<file path="src/rtl/cpu_mem_pkg.sv">
// cpu_mem_pkg: memory-bus widths shared by the CPU core, the ROM and the ROM arbiter.
package cpu_mem_pkg;
    localparam int ADDR_W = 8;
    localparam int DATA_W = 8;
    typedef enum logic [1:0] {IDLE, READ, RESP} rom_arb_state_t;
endpackage

</file>
<file path="src/rtl/rom_rr_pick2.sv">
// rom_rr_pick2: two-way round-robin pick; a lone requester always wins, a tie goes to the port that did not win last.
module rom_rr_pick2 (
    input  logic req0,
    input  logic req1,
    input  logic last_winner,
    output logic grant_any,
    output logic winner
);
    assign grant_any = req0 | req1;
    assign winner    = (req0 & req1) ? ~last_winner : req1;
endmodule

</file>
<file path="src/rtl/rom_access_arbiter.sv">
// rom_access_arbiter: shares the single ROM read port between instruction fetch (port 0) and data load (port 1).
module rom_access_arbiter #(
    parameter int ADDR_W      = cpu_mem_pkg::ADDR_W,
    parameter int DATA_W      = cpu_mem_pkg::DATA_W,
    parameter int WAIT_CYCLES = 0
) (
    input  logic              clk,
    input  logic              rst_n,
    input  logic              req0,
    input  logic [ADDR_W-1:0] addr0,
    input  logic              req1,
    input  logic [ADDR_W-1:0] addr1,
    output logic              valid0,
    output logic              valid1,
    output logic [DATA_W-1:0] rdata,
    output logic              busy,
    output logic [ADDR_W-1:0] rom_addr,
    input  logic [DATA_W-1:0] rom_data
);
    import cpu_mem_pkg::*;

    rom_arb_state_t    state, state_n;
    logic [ADDR_W-1:0] addr_n;
    logic [DATA_W-1:0] rdata_n;
    logic [3:0]        wait_cnt, cnt_n;
    logic              cur, cur_n, last_winner, lw_n, grant_any, winner;

    rom_rr_pick2 u_pick (.req0(req0), .req1(req1), .last_winner(last_winner), .grant_any(grant_any), .winner(winner));

    always_ff @(posedge clk or negedge rst_n) begin
        if (!rst_n) begin
            state       <= IDLE;
            rom_addr    <= '0;
            rdata       <= '0;
            cur         <= 1'b0;
            wait_cnt    <= 4'd0;
            last_winner <= 1'b1;
        end else begin
            state       <= state_n;
            rom_addr    <= addr_n;
            rdata       <= rdata_n;
            cur         <= cur_n;
            wait_cnt    <= cnt_n;
            last_winner <= lw_n;
        end
    end

    // The address is latched only at grant, so requester address changes mid-access are ignored.
    always_comb begin
        state_n = state;
        addr_n  = rom_addr;
        rdata_n = rdata;
        cur_n   = cur;
        cnt_n   = wait_cnt;
        lw_n    = last_winner;
        case (state)
            IDLE: if (grant_any) begin
                state_n = READ;
                addr_n  = winner ? addr1 : addr0;
                cnt_n   = 4'(WAIT_CYCLES);
                cur_n   = winner;
            end
            READ: if (wait_cnt != 4'd0) cnt_n = wait_cnt - 4'd1;
                  else begin
                      rdata_n = rom_data;
                      state_n = RESP;
                  end
            RESP: begin
                lw_n    = cur;
                state_n = IDLE;
            end
            default: state_n = IDLE;
        endcase
    end

    assign valid0 = (state == RESP) && !cur;
    assign valid1 = (state == RESP) && cur;
    assign busy   = (state != IDLE);
endmodule

</file>
<file path="config.mk">
export PLATFORM = ihp-sg13g2
export DESIGN_NAME = rom_access_arbiter
export DESIGN_NICKNAME = d
export VERILOG_FILES = /design/src/rtl/cpu_mem_pkg.sv /design/src/rtl/rom_rr_pick2.sv /design/src/rtl/rom_access_arbiter.sv
export SDC_FILE = /design/constraint.sdc
export NUM_CORES = 1
export LEC_CHECK = 0
export CAP_MARGIN = 30
export CORE_AREA = 25 25 89 92
export CTS_CLUSTER_DIAMETER = 30
export DETAILED_ROUTE_END_ITERATION = 16
export DIE_AREA = 0 0 114 117
export DONT_BUFFER_PORTS = 1
export PLACE_DENSITY = 0.67
export SYNTH_ARGS = -nofsm -noshare
export SYNTH_HDL_FRONTEND = slang
export SYNTH_SLANG_ARGS = --single-unit
</file>
<file path="constraint.sdc">
create_clock -name clk -period 0.9 [get_ports clk]
set_input_delay 0.135 -clock clk [delete_from_list [all_inputs] [get_ports clk]]
set_output_delay 0.135 -clock clk [all_outputs]
set_load 0.02 [all_outputs]
</file>
==> out/qor.csv, run 1 <==
stage;metric;value;unit
critical_path;r2r_cells;5;
logic_synthesis;synth_area_leader_cell;dfrbpq_1;
logic_synthesis;ys_warn_count;1;
route;num_vias;753;
critical_path;crit_path_start_kind;flop;
logic_synthesis;synth.most_common_cell;dfrbpq_1;
placed_design;dp.cells;110;
logic_synthesis;seq_area_frac_synth;59.8;%
sta;period_share;93.6;%
sta;clock-skew-final;0.00406;ns
global_route;track_usage;3.98;%
critical_path;cp_data_required_time;0.97;ns
global_route;grt_antenna_before_repair;0;
critical_path;crit_buf_inv;1;
global_route;grt.overflow.total;0;
clocking;cts_made_buffers;5;
power;pwr_density_cell;1710;nW/um2
route;dr.pass1.iters;4;
sta;drv_fanout;0;
layout;drive_gt1_share;19.7;%
logic_synthesis;dominantRegCellSynth;dfrbpq_1;
route;routed_via_density;6.44;
power;cellLeakagePower;134;nW
global_route;grt_pass1_wl;5.46;mm
sta;fin_crit;0.843;ns
run;drv_cap;0;
critical_path;critPathTopFamily;simple AND/OR/NAND/NOR gates;
floorplanning;die_y;117;um
worst_hold_path;hold_path_class;primary input to asynchronous set/reset pin;
sta;max_freq;1.19;GHz
logic_synthesis;synth.top_cell.area_share;59.8;%
sta;slew_violations;0;
logic_synthesis;syn_inst;105;
placed_design;dp_hpwl;3.05;mm
critical_path;cp.arrival;0.91;ns
clocking;clock_sinks;24;
critical_path;worst-path-max-fanout;8;
clocking;clk_pin_slew;0.06;ns
floorplanning;num_io_pins;47;
critical_path;worstSetupPathType;flop to flop;
placed_design;io_buffers;0;
logic_synthesis;synthTopCellsByArea;dfrbpq_1 60%, mux2_1 7.4%, a22oi_1 5.5%, a21oi_1 3.7%, nand2_1 3.7%;
layout;fin_util;51.1;%
critical_path;crit-reg2reg-launch;wait_cnt[3]$_DFFE_PN0P_;
sta;setup-violations-final;0;
logic_synthesis;ys_ff_latch;24;
floorplanning;placeableCoreArea;4070;um2
layout;fin_nets;147;
clocking;cts.path.max_buffers;2;
layout;syn2layout_area_growth;5.72;%
global_route;grt_pass1_vias;763;
global_route;grt_max_degree;25;
sta;hold_viol_final;0;
floorplanning;die_area;13300;um2
clocking;clkLatencyLatePin;0.19;ns
logic_synthesis;yosys-top-cells-count;24 x dfrbpq_1, 12 x inv_1, 10 x a22oi_1, 10 x nand2_1;
logic_synthesis;synth.distinct_cells;21;
placed_design;routabilityCongestion;0.524;
power;ir_worst_vdd;10.9;mV
sta;tightest_slew;0.189;ns
route;detail_route.wl_per_cell;31.7;um
layout;final_cells;117;
route;ant_nets;0;
sta;tns;0;ns
floorplanning;nWellTaps;0;
critical_path;regToRegEndpoint;rdata[2]$_DFFE_PN0P_;
route;routed_wl;3.71;mm
logic_synthesis;syn_area;1970;um2
outcome;run_status;complete, no violations;
critical_path;ff2ff_setup_slack;0.06;ns
sta;relSlewSlack;92.5;%
layout;n_antenna_cell;0;
clocking;cts_tree;done;
critical_path;end_kind;flop;
route;drtIter0Drc;71;
floorplanning;num_rows;17;
critical_path;crit_slowest_cell;dfrbpq_1;
critical_path;critPathMaxStageDelay;0.20;ns
floorplanning;start_util;48.3;%
sta;grt_setup_unrepaired;true;
clocking;hold_buffers;0;
clocking;cts_htree_levels;2;
clocking;cts_root_buf;buf_2;
floorplanning;die_width;114;um
logic_synthesis;postSynthAreaPerCell;18.7;um2
critical_path;path_cells;or2_2, nor2b_2, nand2_2, buf_8, mux2_1;
route;drc;0;
logic_synthesis;synth_fp_nets;133;
-- per-stage QoR --
step                      worst slack [ns]  hold slack, ns  cell area (um2)  total power [mW]
after floorplan                      0.112           0.232             1970              3.03
after global placement              0.0371           0.241             1990              3.20
after detailed placement            0.0196           0.245             1990              3.23
after CTS                          0.00578          0.0324             2040              3.54
after global routing               -0.0347          0.0195             2080              3.76
final                               0.0574          0.0409             2080              3.56
-- report_power, final --
part	internal [mW]	switching (mW)
combinational	0.415	0.385
sequential	2.04	0.412
clock	0.111	0.194
total	2.57	0.990
-- worst max-delay path by stage --
stage | start | end | slack (ns) | cells after the start
after floorplan | wait_cnt[2]$_DFFE_PN0P_ | rdata[0]$_DFFE_PN0P_ | 0.11 | 5
final | wait_cnt[3]$_DFFE_PN0P_ | rdata[2]$_DFFE_PN0P_ | 0.06 | 5
after global placement | state[0]$_DFFE_PN0P_ | rom_addr[3]$_DFFE_PN0P_ | 0.04 | 5
after CTS | state[1]$_DFFE_PN0P_ | valid1 | 0.006 | 3
after global routing | state[0]$_DFFE_PN0P_ | rom_addr[3]$_DFFE_PN0P_ | -0.03 | 5
after detailed placement | state[0]$_DFFE_PN0P_ | rom_addr[3]$_DFFE_PN0P_ | 0.02 | 5
-- state kept, by name (all words and copies together), names as in the netlist --
| signal | cells |
|---|---|
| cur | 1 |
| wait_cnt | 4 |
| last_winner | 1 |
| rom_addr | 8 |
| rdata | 8 |
| state | 2 |
-- metal layers --
| metal | vias to the layer above | routed length [um] | GRT usage [%] |
|---|---|---|---|
| Metal5 | - | 0 | 0 |
| Metal4 | 0 | 20 | 0 |
| Metal1 | 396 | - | - |
| Metal2 | 350 | 1840 | 8.84 |
| Metal3 | 7 | 1850 | 7.17 |
-- area by class of cell --
type                       count  area [um2]
timing repair buffer          11         103
fill                         236        1990
sequential                    24        1180
inverter                      12        67.1
multi-input combinational     65         680
clock buffer                   5        45.4
-- what timing repair did --
item | CTS | global route
pin swaps | 0 | 4
setup endpoints to repair | 4 | 23
resized for setup | 3 | 8
setup buffers | 0 | 2
-- cell families (layout without fill, tap and decap cells) --
kind of cell | after synthesis | count (layout) | synth area share [%]
AO/OA/AOI/OAI | 22 | 22 | 11.1
buffers and inverters | 16 | 28 | 5.91
flip-flops | 24 | 24 | 59.8
multiplexers | 8 | 8 | 7.38
AND/OR/NAND/NOR | 35 | 35 | 15.9
-- cell usage in the layout (no fill, tap or decap), types with 2 or more instances in the layout --
| cell | netlist | layout |
|---|---|---|
| inv_1 | 12 | 11 |
| a22oi_1 | 10 | 10 |
| nand2_1 | 10 | 10 |
| nor2b_2 | 2 | 2 |
| mux2_1 | 8 | 8 |
| dfrbpq_2 | 0 | 4 |
| buf_2 | 3 | 9 |
| and2_1 | 3 | 2 |
| a21oi_1 | 8 | 8 |
| dfrbpq_1 | 24 | 20 |
| nor2_1 | 4 | 3 |
| nor2_2 | 2 | 3 |
| o21ai_1 | 4 | 4 |
| nand2b_1 | 3 | 3 |
| buf_1 | 0 | 6 |
| nand3_1 | 5 | 5 |
No activity file was read; power rests on OpenSTA's default activity.
==> inputs of run 2 (changes only) <==
clock period = 0.8 ns   (was 0.9 ns; I/O delays follow)
==> run 2 against run 1 <==
The run now ends with setup timing unresolved. Sequential power up 12%. Clock power rose by 14%. Register-to-register slack got worse by 0.09 ns. First-iteration DRC count grew 13%. Wire length up 5.8%. Clock skew is 0.0014 ns higher. Setup slack lost 0.089 ns. Largest cell class unchanged.
==> out/qor.csv, run 2 (synthesized netlist as in run 1, its figures left out) <==
stage;metric;value;unit;change
layout;design_area;2240;um2;+7.9%
sta;finalWorstSetupSlack;-0.0312;ns;-0.0886 ns
critical_path;cp_data_required_time;0.87;ns;-0.10 ns
placed_design;dp.cells;115;;+4.5%
critical_path;critPathTopFamily;simple AND/OR/NAND/NOR gates;;
power;ir_worst_vdd;12.2;mV;+11%
critical_path;crit-reg2reg-launch;wait_cnt[3]$_DFFE_PN0P_;;
critical_path;regToRegEndpoint;rdata[2]$_DFFE_PN0P_;;
critical_path;crit_buf_inv;1;;unchanged
global_route;grt_max_degree;25;;unchanged
layout;fin_nets;156;;+6.1%
placed_design;dp_hpwl;3.14;mm;+2.8%
layout;fillers;228;;-3.4%
route;routed_wl;3.93;mm;+5.8%
clocking;clk_pin_slew;0.06;ns;about the same
floorplanning;die_y;117;um;unchanged
global_route;grt_antenna_before_repair;0;;unchanged
global_route;grt_pass1_vias;800;;+4.8%
critical_path;crit_slowest_cell;dfrbpq_2;;
route;drtIter0Drc;80;;+13%
worst_hold_path;hold_path_class;primary input to asynchronous set/reset pin;;
route;detail_route.wl_per_cell;31.2;um;-1.8%
floorplanning;die_width;114;um;unchanged
critical_path;end_kind;flop;;
sta;tightest_slew;0.205;ns;+0.0158 ns
critical_path;critPathMaxStageDelay;0.20;ns;about the same
clocking;cts_root_buf;buf_2;;
placed_design;dpl_worst_slack;-0.0298;ns;-0.0494 ns
outcome;run_status;finished with violations;;
floorplanning;num_io_pins;47;;unchanged
clocking;cts.path.max_buffers;2;;unchanged
layout;multi_input_area;737;um2;+8.3%
clocking;cts_made_buffers;5;;unchanged
clocking;cts_htree_levels;2;;unchanged
sta;tns;-0.157;ns;-0.157 ns
critical_path;path_cells;or2_2, nor2b_2, nand2_2, buf_8, mux2_1;;
route;dr_wl_metal4;53;um;+170%
layout;final_cells;126;;+7.7%
layout;layout_commonest_cell;dfrbpq_1;;
layout;n_antenna_cell;0;;unchanged
floorplanning;die_area;13300;um2;unchanged
placed_design;routabilityCongestion;0.543;;+3.6%
critical_path;r2r_cells;5;;unchanged
sta;relSlewSlack;91.8;%;-0.63 points
critical_path;worstSetupPathType;flop to flop;;
critical_path;crit_path_start_kind;flop;;
floorplanning;num_rows;17;;unchanged
run;drv_cap;0;;unchanged
route;wl_metal2;2.02;mm;+9.8%
sta;slew_violations;0;;unchanged
clocking;hold_buffers;0;;unchanged
layout;register_area;1180;um2;unchanged
floorplanning;nWellTaps;0;;unchanged
sta;clock-skew-final;0.00545;ns;+0.00140 ns
route;dr_wl_metal3;1.85;mm;+0.11%
route;routed_via_density;5.98;;-7.0%
critical_path;ff2ff_setup_slack;-0.03;ns;-0.09 ns
layout;layout_common_cells;20 x dfrbpq_1, 11 x buf_1, 10 x inv_1, 10 x a22oi_1, 10 x buf_2;;
outcome;violations;setup timing;;
critical_path;worst-path-max-fanout;8;;unchanged
critical_path;cp.arrival;0.90;ns;about the same
route;drc;0;;unchanged
clocking;clock_sinks;24;;unchanged
layout;reg_top3;rdata (8), rom_addr (8), wait_cnt (4);;
placed_design;placed_area;2050;um2;+3.1%
power;pwr_density_cell;1860;nW/um2;+8.7%
floorplanning;start_util;48.3;%;unchanged
power;cellLeakagePower;126;nW;-5.8%
placed_design;io_buffers;0;;unchanged
sta;max_freq;1.20;GHz;+1.4%
sta;fin_crit;0.831;ns;-0.0114 ns
global_route;grt.overflow.total;0;;unchanged
global_route;grt_pass1_wl;5.69;mm;+4.2%
floorplanning;placeableCoreArea;4070;um2;unchanged
sta;hold_viol_final;0;;unchanged
global_route;track_usage;4.15;%;+0.18 points
layout;drive_gt1_share;31.0;%;+11 points
route;ant_nets;0;;unchanged
sta;drv_fanout;0;;unchanged
clocking;clkLatencyLatePin;0.19;ns;about the same
clocking;cts_tree;done;;
route;num_vias;754;;+0.13%
sta;period_share;104;%;+10 points
layout;syn2layout_area_growth;14.1;%;
route;dr.pass1.iters;4;;unchanged
sta;grt_setup_unrepaired;true;;
sta;setup-violations-final;10;;+10
## run 2: cell count changes in the layout (fill, tap and decap cells not counted), sizes merged
cell,before,now
buf,16,25
## run 2: timing repair
action,4_1_cts,5_1_grt
setup endpoints to repair,18,25
pin swaps,2,5
setup buffers,6,0
gates resized for setup,10,17
hold endpoints to repair,0,0
## run 2: where the power goes
group / switching (mW) / internal [mW]
logic: 0.485 / 0.589
registers: 0.456 / 2.30
clock network: 0.222 / 0.125
## run 2: area by class of cell
| type | instances | share of cell area [%] |
|---|---|---|
| inverters | 12 | 3.07 |
| clock buffers | 5 | 2.02 |
| repair buffers | 20 | 9.38 |
| flip-flops and latches | 24 | 52.7 |
| multi-input cells | 65 | 32.8 |
## run 2: through the flow
| stage | util [%] | hold slack (ns) | total power [mW] |
|---|---|---|---|
| 3_5_place_dp | 50.4 | 0.230 | 3.69 |
| 3_3_place_gp | 50.4 | 0.226 | 3.67 |
| 5_1_grt | 55.1 | 0.00480 | 4.41 |
| 6_report | 55.1 | 0.0229 | 4.17 |
| 2_1_floorplan | - | 0.217 | 3.41 |
| 4_1_cts | 53.5 | 0.0181 | 4.13 |
## run 2: how the worst max path moves through the flow
stage	depth (start not counted)	slack [ns]	start	to
2_1_floorplan	5	0.01	wait_cnt[2]$_DFFE_PN0P_	rdata[0]$_DFFE_PN0P_
6_report	5	-0.03	wait_cnt[3]$_DFFE_PN0P_	rdata[2]$_DFFE_PN0P_
5_1_grt	5	-0.09	wait_cnt[1]$_DFFE_PN0P_	rdata[2]$_DFFE_PN0P_
3_5_place_dp	5	-0.03	wait_cnt[3]$_DFFE_PN0P_	rdata[2]$_DFFE_PN0P_
3_3_place_gp	5	-0.005	state[1]$_DFFE_PN0P_	wait_cnt[0]$_DFFE_PN0P_
4_1_cts	5	-0.05	wait_cnt[3]$_DFFE_PN0P_	rdata[2]$_DFFE_PN0P_
## run 2: metal layers
| layer | up-vias | part of all wire (%) | track usage (%) |
|---|---|---|---|
| Metal1 | 414 | - | - |
| Metal2 | 334 | 52 | 9.46 |
| Metal3 | 6 | 47 | 7.31 |
| Metal4 | 0 | 1.3 | 0 |
| Metal5 | - | 0 | 0 |
## run 2: worst reg2reg max path: stages, from the launching register on
cell	delay [ns]
dfrbpq_2	0.20
or2_2	0.14
nor2b_2	0.07
nand2_2	0.07
buf_8	0.10
mux2_1	0.14
==> inputs of run 3 (changes only) <==
SKIP_LAST_GASP = 1   (was unset)
==> run 3 against run 2 <==
The run still ends with setup timing unresolved. Sequential power about the same. Cell count unchanged. Register-to-register slack about the same. Count of clock-buffer cells in the layout did not move. Largest power group unchanged.
==> out/qor.csv, run 3 (synthesized netlist as in run 1, its figures left out) <==
stage;metric;value;unit;change
outcome;run_status;finished with violations;;
outcome;violations;setup timing;;
sta;slew_violations;0;;unchanged
placed_design;placed_area;2050;um2;unchanged
sta;drv_fanout;0;;unchanged
clocking;clk_pin_slew;0.06;ns;about the same
global_route;grt_pass1_vias;800;;unchanged
route;dr.pass1.iters;4;;unchanged
critical_path;r2r_cells;5;;unchanged
clocking;cts_root_buf;buf_2;;
clocking;cts_htree_levels;2;;unchanged
floorplanning;placeableCoreArea;4070;um2;unchanged
layout;reg_top3;rdata (8), rom_addr (8), wait_cnt (4);;
route;routed_via_density;5.98;;unchanged
route;detail_route.wl_per_cell;31.2;um;unchanged
layout;fin_nets;156;;unchanged
sta;grt_setup_unrepaired;true;;
power;pwr_density_cell;1860;nW/um2;about the same
route;drc;0;;unchanged
placed_design;dpl_worst_slack;-0.0298;ns;unchanged
sta;period_share;104;%;unchanged
sta;setup-violations-final;10;;unchanged
sta;max_freq;1.20;GHz;unchanged
global_route;grt.overflow.total;0;;unchanged
critical_path;cp.arrival;0.90;ns;about the same
layout;fillers;227;;-0.44%
power;ir_worst_vdd;12.1;mV;-0.40%
placed_design;dp_hpwl;3.14;mm;unchanged
layout;syn2layout_area_growth;14.0;%;about the same
floorplanning;die_y;117;um;unchanged
global_route;grt_max_degree;25;;unchanged
sta;hold_viol_final;0;;unchanged
critical_path;crit_path_start_kind;flop;;
layout;layout_common_cells;20 x dfrbpq_1, 11 x inv_1, 11 x buf_1;;
critical_path;end_kind;flop;;
critical_path;worst-path-max-fanout;8;;unchanged
route;num_vias;754;;unchanged
critical_path;cp_data_required_time;0.87;ns;about the same
layout;design_area;2240;um2;about the same
power;power.total;4.17;mW;about the same
global_route;grt_antenna_before_repair;0;;unchanged
layout;n_antenna_cell;0;;unchanged
layout;layout_commonest_cell;dfrbpq_1;;
layout;register_area;1180;um2;unchanged
worst_hold_path;hold_path_class;primary input to asynchronous set/reset pin;;
floorplanning;die_area;13300;um2;unchanged
floorplanning;start_util;48.3;%;unchanged
clocking;clock_sinks;24;;unchanged
clocking;cts_tree;done;;
layout;multi_input_area;737;um2;unchanged
critical_path;worstSetupPathType;flop to flop;;
sta;finalWorstSetupSlack;-0.0312;ns;unchanged
route;dr.max_layer_used;Metal4;;
placed_design;io_buffers;0;;unchanged
floorplanning;nWellTaps;0;;unchanged
sta;fin_crit;0.831;ns;unchanged
sta;tns;-0.153;ns;+0.00389 ns
floorplanning;num_rows;17;;unchanged
route;drtIter0Drc;80;;unchanged
clocking;cts_made_buffers;5;;unchanged
layout;drive_gt1_share;30.2;%;-0.79 points
global_route;grt_pass1_wl;5.69;mm;unchanged
clocking;hold_buffers;0;;unchanged
route;dr_wl_metal4;53;um;unchanged
clocking;cts.path.max_buffers;2;;unchanged
sta;relSlewSlack;91.8;%;unchanged
sta;clock-skew-final;0.00545;ns;unchanged
run;drv_cap;0;;unchanged
power;cellLeakagePower;126;nW;+0.26%
floorplanning;die_width;114;um;unchanged
sta;tightest_slew;0.205;ns;unchanged
route;ant_nets;0;;unchanged
route;dr_wl_metal3;1.85;mm;unchanged
route;routed_wl;3.93;mm;unchanged
global_route;track_usage;4.15;%;unchanged
placed_design;routabilityCongestion;0.543;;unchanged
route;wl_metal2;2.02;mm;about the same
floorplanning;num_io_pins;47;;unchanged
clocking;clkLatencyLatePin;0.19;ns;about the same
run 3: routing by layer:
metal	up-vias	global-route usage, %
Metal1	414	-
Metal2	334	9.46
Metal3	6	7.31
Metal4	0	0
Metal5	-	0
run 3: layout make-up:
type                       count  share of cell area [%]
clock buffer                   5                    2.02
inverter                      12                    2.99
multi-input combinational     65                    32.8
sequential                    24                    52.8
timing repair buffer          20                    9.39
run 3: worst paths after layout:
check                                     endpoint                    start  slack (ns)
setup / recovery              rdata[2]$_DFFE_PN0P_  wait_cnt[3]$_DFFE_PN0P_       -0.03
hold / removal             rom_addr[3]$_DFFE_PN0P_                    rst_n        0.02
setup reg to reg              rdata[2]$_DFFE_PN0P_  wait_cnt[3]$_DFFE_PN0P_       -0.03
hold reg to reg            last_winner$_DFFE_PN1P_  last_winner$_DFFE_PN1P_        0.32
max in group asynchronous     rdata[1]$_DFFE_PN0P_                    rst_n        0.75
min in group clk           rom_addr[5]$_DFFE_PN0P_                 addr0[5]        0.03
run 3: timing repair:
action                                  4_1_cts  5_1_grt
endpoints found under the setup margin       18       25
resized for setup                            10       16
pin swaps                                     2        5
setup buffers                                 6        0
run 3: per-stage QoR:
step	util, %	hold slack (ns)	instances
floorplan	-	0.217	105
global placement	50.4	0.226	115
detailed placement	50.4	0.230	115
CTS	53.5	0.0181	126
global route	55.1	0.00480	126
finish	55.1	0.0229	126
run 3: power breakdown:
| part | switching [mW] | total, mW | internal [mW] |
|---|---|---|---|
| sequential | 0.456 | 2.75 | 2.30 |
| combinational | 0.483 | 1.07 | 0.588 |
| clock | 0.222 | 0.347 | 0.125 |
| total | 1.16 | 4.17 | 3.01 |
run 3: worst max-delay path, cell delays in order, from the launching register on:
cell,delay [ns]
dfrbpq_2,0.20
or2_2,0.14
nor2b_2,0.07
nand2_2,0.07
buf_8,0.10
mux2_1,0.13
